$ cat src/rtl/vec_sequencer.sv
// Load/drain sequencer for the 4-lane vector datapath: forwards operand words and drives stage enables.
// Optional VEC_SEQ_STALL_CNT_EN adds a saturating stall_cnt output counting mid-vector input stalls.
module vec_sequencer (
    input  logic        clk,
    input  logic        rst,
    input  logic [7:0]  in_data,
    input  logic        in_valid,
    output logic        in_ready,
    output logic        res_valid,
    input  logic        res_ready,
    output logic [7:0]  dp_din,
    output logic        en_a1,
    output logic        en_a2,
    output logic        en_a3,
    output logic        en_a4,
    output logic        en_b1,
    output logic        en_b2,
    output logic        en_b3,
    output logic        en_b4,
    output logic        en_add1_1,
    output logic        en_add1_2,
    output logic        en_add1_3,
    output logic        en_add1_4,
    output logic        en_add2_1,
    output logic        en_add2_2,
    output logic        en_add2_3,
    output logic        en_add2_4,
    output logic        en_f1,
    output logic        en_f2,
    output logic        en_f3,
    output logic        en_f4,
    output logic        save_c,
    output logic        busy
`ifdef VEC_SEQ_STALL_CNT_EN
    ,
    output logic [15:0] stall_cnt
`endif
);

    typedef enum logic [1:0] {LOAD, DRAIN1, DRAIN2, RESULT} state_t;

    state_t     state, state_next;
    logic [3:0] beat, beat_next;
    logic [3:0] ea, eb, eadd1, eadd2, ef;
    logic       sc, rv, fire;

    assign in_ready = (state == LOAD) && !rst;
    assign fire     = in_valid && in_ready;
    assign dp_din   = in_data;
    assign busy     = !((state == LOAD) && (beat == 4'd0));

    always_ff @(posedge clk) begin
        if (rst) begin
            state <= LOAD;
            beat  <= 4'd0;
        end else begin
            state <= state_next;
            beat  <= beat_next;
        end
    end

    always_comb begin
        state_next = state;
        beat_next  = beat;
        ea         = 4'b0;
        eb         = 4'b0;
        eadd1      = 4'b0;
        eadd2      = 4'b0;
        ef         = 4'b0;
        sc         = 1'b0;
        rv         = 1'b0;
        case (state)
            LOAD: begin
                if (fire) begin
                    case (beat)
                        4'd0:    ea[0] = 1'b1;
                        4'd1:    ea[1] = 1'b1;
                        4'd2:    ea[2] = 1'b1;
                        4'd3:    ea[3] = 1'b1;
                        4'd4:    eb[0] = 1'b1;
                        4'd5:    begin eb[1] = 1'b1; ea[0] = 1'b1; sc = 1'b1; end
                        4'd6:    begin eb[2] = 1'b1; ea[1] = 1'b1; sc = 1'b1; end
                        4'd7:    begin eb[3] = 1'b1; ea[2] = 1'b1; sc = 1'b1; end
                        4'd8:    begin ea[3] = 1'b1; eadd1[0] = 1'b1; sc = 1'b1; end
                        4'd9:    begin eadd1[1] = 1'b1; eadd2[0] = 1'b1; end
                        4'd10:   begin eadd1[2] = 1'b1; eadd2[1] = 1'b1; ef[0] = 1'b1; end
                        4'd11:   begin eadd1[3] = 1'b1; eadd2[2] = 1'b1; ef[1] = 1'b1; end
                        default: ;
                    endcase
                    if (beat == 4'd11) begin
                        beat_next  = 4'd0;
                        state_next = DRAIN1;
                    end else begin
                        beat_next = beat + 4'd1;
                    end
                end
            end
            DRAIN1: begin
                eadd2[3]   = 1'b1;
                ef[2]      = 1'b1;
                state_next = DRAIN2;
            end
            DRAIN2: begin
                ef[3]      = 1'b1;
                state_next = RESULT;
            end
            RESULT: begin
                rv = 1'b1;
                if (res_ready) begin
                    state_next = LOAD;
                    beat_next  = 4'd0;
                end
            end
            default: state_next = LOAD;
        endcase
        // nothing may reach the datapath during the reset cycle
        if (rst) begin
            ea    = 4'b0;
            eb    = 4'b0;
            eadd1 = 4'b0;
            eadd2 = 4'b0;
            ef    = 4'b0;
            sc    = 1'b0;
            rv    = 1'b0;
        end
    end

    assign {en_a4, en_a3, en_a2, en_a1}             = ea;
    assign {en_b4, en_b3, en_b2, en_b1}             = eb;
    assign {en_add1_4, en_add1_3, en_add1_2, en_add1_1} = eadd1;
    assign {en_add2_4, en_add2_3, en_add2_2, en_add2_1} = eadd2;
    assign {en_f4, en_f3, en_f2, en_f1}             = ef;
    assign save_c    = sc;
    assign res_valid = rv;

`ifdef VEC_SEQ_STALL_CNT_EN
    always_ff @(posedge clk) begin
        if (rst)
            stall_cnt <= 16'd0;
        else if (fire && (beat == 4'd0))
            stall_cnt <= 16'd0;
        else if ((state == LOAD) && !in_valid && (beat != 4'd0) && (stall_cnt != 16'hFFFF))
            stall_cnt <= stall_cnt + 16'd1;
    end
`endif

endmodule
$ cat config.mk
export PLATFORM = asap7
export DESIGN_NAME = vec_sequencer
export DESIGN_NICKNAME = d
export VERILOG_FILES = /design/src/rtl/vec_sequencer.sv
export SDC_FILE = /design/constraint.sdc
export NUM_CORES = 1
export LEC_CHECK = 0
export ABC_AREA = 1
export BUFFER_PORTS_ARGS = -buffer_cell BUFx2_ASAP7_75t_R
export CAP_MARGIN = 20
export CORE_ASPECT_RATIO = 0.5
export CORE_MARGIN = 3
export CORE_UTILIZATION = 30
export CORNER = TC
export CTS_CLUSTER_SIZE = 25
export DETAILED_ROUTE_END_ITERATION = 8
export GPL_TIMING_DRIVEN = 0
export PLACE_DENSITY = 0.59
export SLEW_MARGIN = 20
export SYNTH_ARGS = -nofsm -noshare
export SYNTH_HDL_FRONTEND = slang
export SYNTH_SLANG_ARGS = --single-unit
$ cat constraint.sdc
# times in ps, capacitances in fF
create_clock -name clk -period 300 [get_ports clk]
set_input_delay 0 -clock clk [delete_from_list [all_inputs] [get_ports clk]]
set_output_delay 0 -clock clk [all_outputs]
set_load 0.5 [all_outputs]
==> impl_metrics.toml, run 1 <==
[detailed_routing]
wl_per_cell_um = 1.829
dr.pass1.iters = 2
via_count = 888
drt_iter0_markers = 12
post-route-drc-count = 0
drt-vias-per-instance = 5.224
ant_nets = 0
wl_um = 311

[yosys]
yosysSeqAreaShare_pct = 15.38
yosysWarnings = 1
async_flop_share_pct = 0
syn_inst = 101
synthFlopType = "DFFHQNx1"
synth_top_area_share_pct = 15.38
yosys_register_bits = 6
avgSynthCellArea_um2 = 0.1126
synthTopCellsByCount = "BUFx2, INVx1, NAND2x1, AOI21x1"
synth.most_common_cell = "BUFx2"
synthTopCellsByArea = "DFFHQNx1, AOI21x1, BUFx2"
synth_top_area_cell = "DFFHQNx1"
synthesis.area_um2 = 11.37
synth.distinct_cells = 24
synth_nets = 113

[pwr]
p_sw_mw = 0.02165
ir_worst_vdd_v = 0.0009243
seqPwrFrac_pct = 37.2
power_density_nw_per_um2 = 4442
power.clock.fraction_pct = 28.1
p_int_mw = 0.04537
total_power_mw = 0.06703
swShare_pct = 32.30
p_leak_nw = 15.73
combPwrFrac_pct = 34.7

[floorplan]
die_width_um = 14.71
num_rows = 15
initial_utilization_pct = 32.50
fp.dieH_um = 10.35
io_pins = 44
dieArea_um2 = 152.3
design.core.area_um2 = 34.99

[sta]
finClkSkew_ps = 1.403
rsz0062_at_grt = "false"
fmax_mhz = 3789
finalSetupTns_ps = 0
whs_ps = -0.1434
hold_viol_final = 1
slew_violations = 0
tightest_slew_ps = 74.29
slew_headroom_pct = 76.79
fin_crit_sh_pct = 87.97
final-setup-viol-count = 0
finalCriticalPeriod_ps = 263.9

[critical_path]
r2r_slack_ps = 106
startpoint = "state[1]$_SDFFE_PP0P_"
cp.required_ps = 300
r2r_end = "state[0]$_SDFFE_PP0P_"
crit_end = "en_f2"
endpoint_kind = "primary output"
crit_arrival_ps = 264
worstPathMaxFanout = 10
start_kind = "register"
regToRegStartpoint = "state[1]$_SDFFE_PP0P_"
criticalPathCategory = "register to primary output"
r2r_cells = 6

[grt]
grt_usage_pct = 2.529
grt_first_pass_wirelength_um = 475
grt_pass1_vias = 829
overflow = 0
grt_max_degree = 11

[finish]
syn_to_final_growth_pct = 32.70
n_antenna_cell = 0
final_net_count = 154
drive_gt1_share_pct = 55.71

[clock_network]
cts_buffers = 3
clk_latency_ps = 36
clock_sinks = 6
cts_tree = "done"
htreeDepth = 1
clk_path_buf_depth = 2
cts_root_buffer = "BUFx2"
clkTransAtPathRegs_ps = 13

[place]
dp_hpwl_um = 290.8
port-buffer-count = 34
place_congestion = 0.5057

[status]
violations = "hold timing"
status = "finished, violations left"

[hold_path]
hp-class = "input port to register"

[run]
max_cap_violations = 0
[sequential cells by signal (all words and copies together), names as in the netlist]
signal and flops:
state 2, beat 4
[stage by stage]
step                      instance area (um2)  instances  utilization [%]  hold slack, ps  setup slack (ps)
after detailed placement                14.73        165            42.08           24.81             76.20
after global placement                  14.73        165            42.08           24.26             76.46
after CTS                               15.09        170            43.13         0.05428             34.70
after floorplan                         11.37        101                -           12.82             106.4
after global routing                    15.09        170            43.13           1.434             24.60
final                                   15.09        170            43.13         -0.1434             36.09
[critical path, cell delays in order (launching register included)]
cell and delay [ps]:
DFFHQNx1 59, BUFx12f 26, NAND2x2 23, NOR3x2 24, BUFx12f 27, NAND3x2 16
INVx2 12, BUFx2 19, BUFx2 18
[how the worst min path moves through the flow]
| stage | startpoint | to | slack (ps) | depth (start not counted) |
|---|---|---|---|---|
| finish | rst | beat[2]$_SDFFE_PP0P_ | -0.1 | 3 |
| global route | rst | beat[2]$_SDFFE_PP0P_ | 1 | 3 |
| CTS | rst | beat[1]$_SDFFE_PP0P_ | 0.05 | 3 |
| detailed placement | rst | beat[1]$_SDFFE_PP0P_ | 25 | 2 |
| global placement | rst | beat[1]$_SDFFE_PP0P_ | 24 | 2 |
| floorplan | res_ready | state[1]$_SDFFE_PP0P_ | 13 | 2 |
[per-layer routing]
layer / wire (um) / GRT usage [%]
M2: 121 / 5.288
M3: 97 / 3.190
M4: 68 / 2.631
M5: 24 / 1.733
M6: 0 / 0
M7: 0 / 0
[power groups by stage]
stage	logic, mW	registers (mW)	clock network (mW)
after global routing	0.0248	0.0249	0.0205
after CTS	0.0237	0.0250	0.0191
after detailed placement	0.0232	0.0256	0
after global placement	0.0231	0.0256	0
final	0.0232	0.0249	0.0188
after floorplan	0.0177	0.0256	0
[area by class of cell]
class	instances	area, um2
clock buffers	3	0.2187
fillers	193	19.90
repair buffers	36	2.624
well taps	30	0.8748
multi-input cells	61	7.013
inverters	14	0.6561
plain buffers	20	1.954
flip-flops and latches	6	1.750
[repair_timing]
action | CTS | global route
hold endpoints to repair | 5 | 0
hold buffers | 2 | 0
setup buffers | 0 | 0
gates resized for setup | 0 | 0
[cell usage in the layout, fill, tap and decap left out, types with 2 or more instances in the layout]
cell type  count
AND2x2         5
AND3x1         6
AO21x1         2
AOI21x1        9
BUFx12f        2
BUFx2         53
BUFx3          3
DFFHQNx1       6
INVx1         11
INVx2          3
NAND2x1       11
NAND2x2        3
NAND3x1        2
NOR2x1         6
NOR2x2         4
NOR3x1         2
OAI21x1        4
OAI22x1        2
[cell families (layout without fill, tap and decap cells)]
kind of cell | after synthesis | in the layout | share of synthesized area, %
AO/OA/AOI/OAI | 18 | 18 | 18.33
flip-flops | 6 | 6 | 15.38
AND/OR/NAND/NOR | 43 | 43 | 43.33
buffers and inverters | 34 | 73 | 22.95
Power figures use the tool's default switching activity.
==> run 2, diff against run 1 <==
--- a/config.mk
+++ b/config.mk
@@ -8,6 +8,8 @@
 export ABC_AREA = 1
 export BUFFER_PORTS_ARGS = -buffer_cell BUFx2_ASAP7_75t_R
 export CAP_MARGIN = 20
+export CELL_PAD_IN_SITES_DETAIL_PLACEMENT = 1
+export CELL_PAD_IN_SITES_GLOBAL_PLACEMENT = 1
 export CORE_ASPECT_RATIO = 0.5
 export CORE_MARGIN = 3
 export CORE_UTILIZATION = 30
@@ -15,7 +17,7 @@
 export CTS_CLUSTER_SIZE = 25
 export DETAILED_ROUTE_END_ITERATION = 8
 export GPL_TIMING_DRIVEN = 0
-export PLACE_DENSITY = 0.59
+export PLACE_DENSITY = 0.75
 export SLEW_MARGIN = 20
 export SYNTH_ARGS = -nofsm -noshare
 export SYNTH_HDL_FRONTEND = slang
==> run 2 against run 1 <==
Against the previous run:
- the run now ends clean
- wire length grew 6.4%
- final cell count stayed put
- global-route usage increased by 0.12 points
- worst setup slack got worse by 2.3 ps
- critical endpoint unchanged
- highest routed layer unchanged
==> impl_metrics.toml, run 2 (same netlist as run 1, synthesis figures left out) <==
[critical_path]
cp.depth = 8
critPathTopFamily = "buffers and inverters"
critPathMaxStageDelay_ps = 59
start_kind = "register"
r2r_cells = 6
criticalPathCategory = "register to primary output"
regToRegStartpoint = "state[1]$_SDFFE_PP0P_"
worstPathMaxFanout = 10
cp.required_ps = 300
crit_arrival_ps = 266
r2r_slack_ps = 102
path_cells = "BUFx12f > NAND2x2 > NOR3x2 > BUFx12f > NAND3x2 > INVx2 > BUFx2 > BUFx2"
cp.buffers_inverters = 5
r2r_end = "state[0]$_SDFFE_PP0P_"
endpoint_kind = "primary output"
slowest_stage = "DFFHQNx1"

[finish]
syn_to_final_growth_pct = 32.70
layout_common_cells = "BUFx2, INVx1, NAND2x1"
regMostFlops = "beat"
final_net_count = 154
final_area_um2 = 15.09
largestRegisters = "beat x4, state x2"
largest_reg_flops = 4
n_antenna_cell = 0
final_common_cell = "BUFx2"
num-fill-cells = 258
postLayoutCoreUtil_pct = 43.13
drive_gt1_share_pct = 55.71

[pwr]
ir_worst_vdd_v = 0.0009892
power_density_nw_per_um2 = 4408
combPwrFrac_pct = 35.2
p_leak_nw = 15.73
total_power_mw = 0.06652
power.clock.fraction_pct = 27.2
p_sw_mw = 0.02112
seqPwrFrac_pct = 37.6
p_int_mw = 0.04538
swShare_pct = 31.76

[clock_network]
clkTransAtPathRegs_ps = 12
clk_path_buf_depth = 2
cts_buffers = 3
clk_latency_ps = 35
htreeDepth = 1
cts_root_buffer = "BUFx2"
cts_tree = "done"
clock_sinks = 6
cts_setup_buffers = 0

[floorplan]
io_pins = 44
initial_utilization_pct = 32.50
num_rows = 15
die_width_um = 14.71
design.core.area_um2 = 34.99
fp.dieH_um = 10.35
dieArea_um2 = 152.3

[place]
dp_hpwl_um = 309.8
place_congestion = 0.5207
port-buffer-count = 34
dpl_cell_area_um2 = 14.73

[status]
status = "complete, no violations"

[hold_path]
min_to = "beat[1]$_SDFFE_PP0P_"
worstHoldStart = "rst"
hp-class = "input port to register"
hold_depth = 3

[grt]
grt_max_degree = 11
grt_first_pass_wirelength_um = 498
overflow = 0
grt_pass1_vias = 906
grt_usage_pct = 2.645

[sta]
rsz0062_at_grt = "false"
finClkSkew_ps = 1.472
final-setup-viol-count = 0
fin_crit_sh_pct = 88.73
hold_viol_final = 0
fmax_mhz = 3757
finalSetupTns_ps = 0
slew_violations = 0
whs_ps = 1.615
finalCriticalPeriod_ps = 266.2
slew_headroom_pct = 76.67
tightest_slew_ps = 74.67

[detailed_routing]
post-route-drc-count = 0
wl_per_cell_um = 1.947
dr.pass1.iters = 2
wl_m2_um = 127
ant_nets = 0
wl_um = 331
drt-vias-per-instance = 5.253
via_count = 893
drt_iter0_markers = 11
wl_m4_um = 61
wl_m3_um = 114

[run]
max_cap_violations = 0
==> run 2: cell counts in the layout (fill, tap and decap cells not counted) <==
No cell type changed its count.
==> run 2: how the worst max path moves through the flow <==
stage / from / to / slack [ps]
2_1_floorplan: state[1]$_SDFFE_PP0P_ / en_add2_3 / 106
3_3_place_gp: state[1]$_SDFFE_PP0P_ / en_add2_3 / 75
3_5_place_dp: state[1]$_SDFFE_PP0P_ / en_f2 / 74
4_1_cts: state[1]$_SDFFE_PP0P_ / en_f2 / 33
5_1_grt: state[1]$_SDFFE_PP0P_ / en_add2_3 / 24
6_report: state[1]$_SDFFE_PP0P_ / en_f2 / 34
==> run 2: worst min-delay path: stages <==
cell,delay [ps]
BUFx2,13
BUFx3,24
AOI21x1,11
==> run 2: power by group through the flow <==
stage,clock (mW),sequential (mW),combinational (mW)
floorplan,0,0.0256,0.0177
global placement,0,0.0256,0.0231
detailed placement,0,0.0256,0.0234
CTS,0.0184,0.0250,0.0239
global route,0.0192,0.0250,0.0249
finish,0.0181,0.0250,0.0234
==> run 2: timing repair <==
item,CTS,global route
hold endpoints to repair,4,0
hold buffers,2,0
gates resized for setup,0,0
==> run 2: per-stage QoR <==
step	setup WS, ps	std cells
4_1_cts	33.17	170
2_1_floorplan	106.4	101
6_report	33.81	170
3_3_place_gp	75.24	165
5_1_grt	24.36	170
3_5_place_dp	74.02	165
==> run 2: area by class of cell <==
class                      instances  area [um2]  share of cell area, %
inverter                          14      0.6561                  4.348
tap                               30      0.8748                  5.797
sequential                         6       1.750                  11.59
timing repair buffer              36       2.624                  17.39
clock buffer                       3      0.2187                  1.449
buffer                            20       1.954                  12.95
multi-input combinational         61       7.013                  46.47
==> run 2: layer usage <==
metal | track usage (%) | up-vias | part of all wire [%]
M3 | 3.836 | 50 | 34
M2 | 5.263 | 449 | 38
M4 | 2.370 | 16 | 18
M1 | - | 378 | -
M5 | 1.838 | 0 | 8.2
M7 | 0 | - | 0
M6 | 0 | 0 | 0
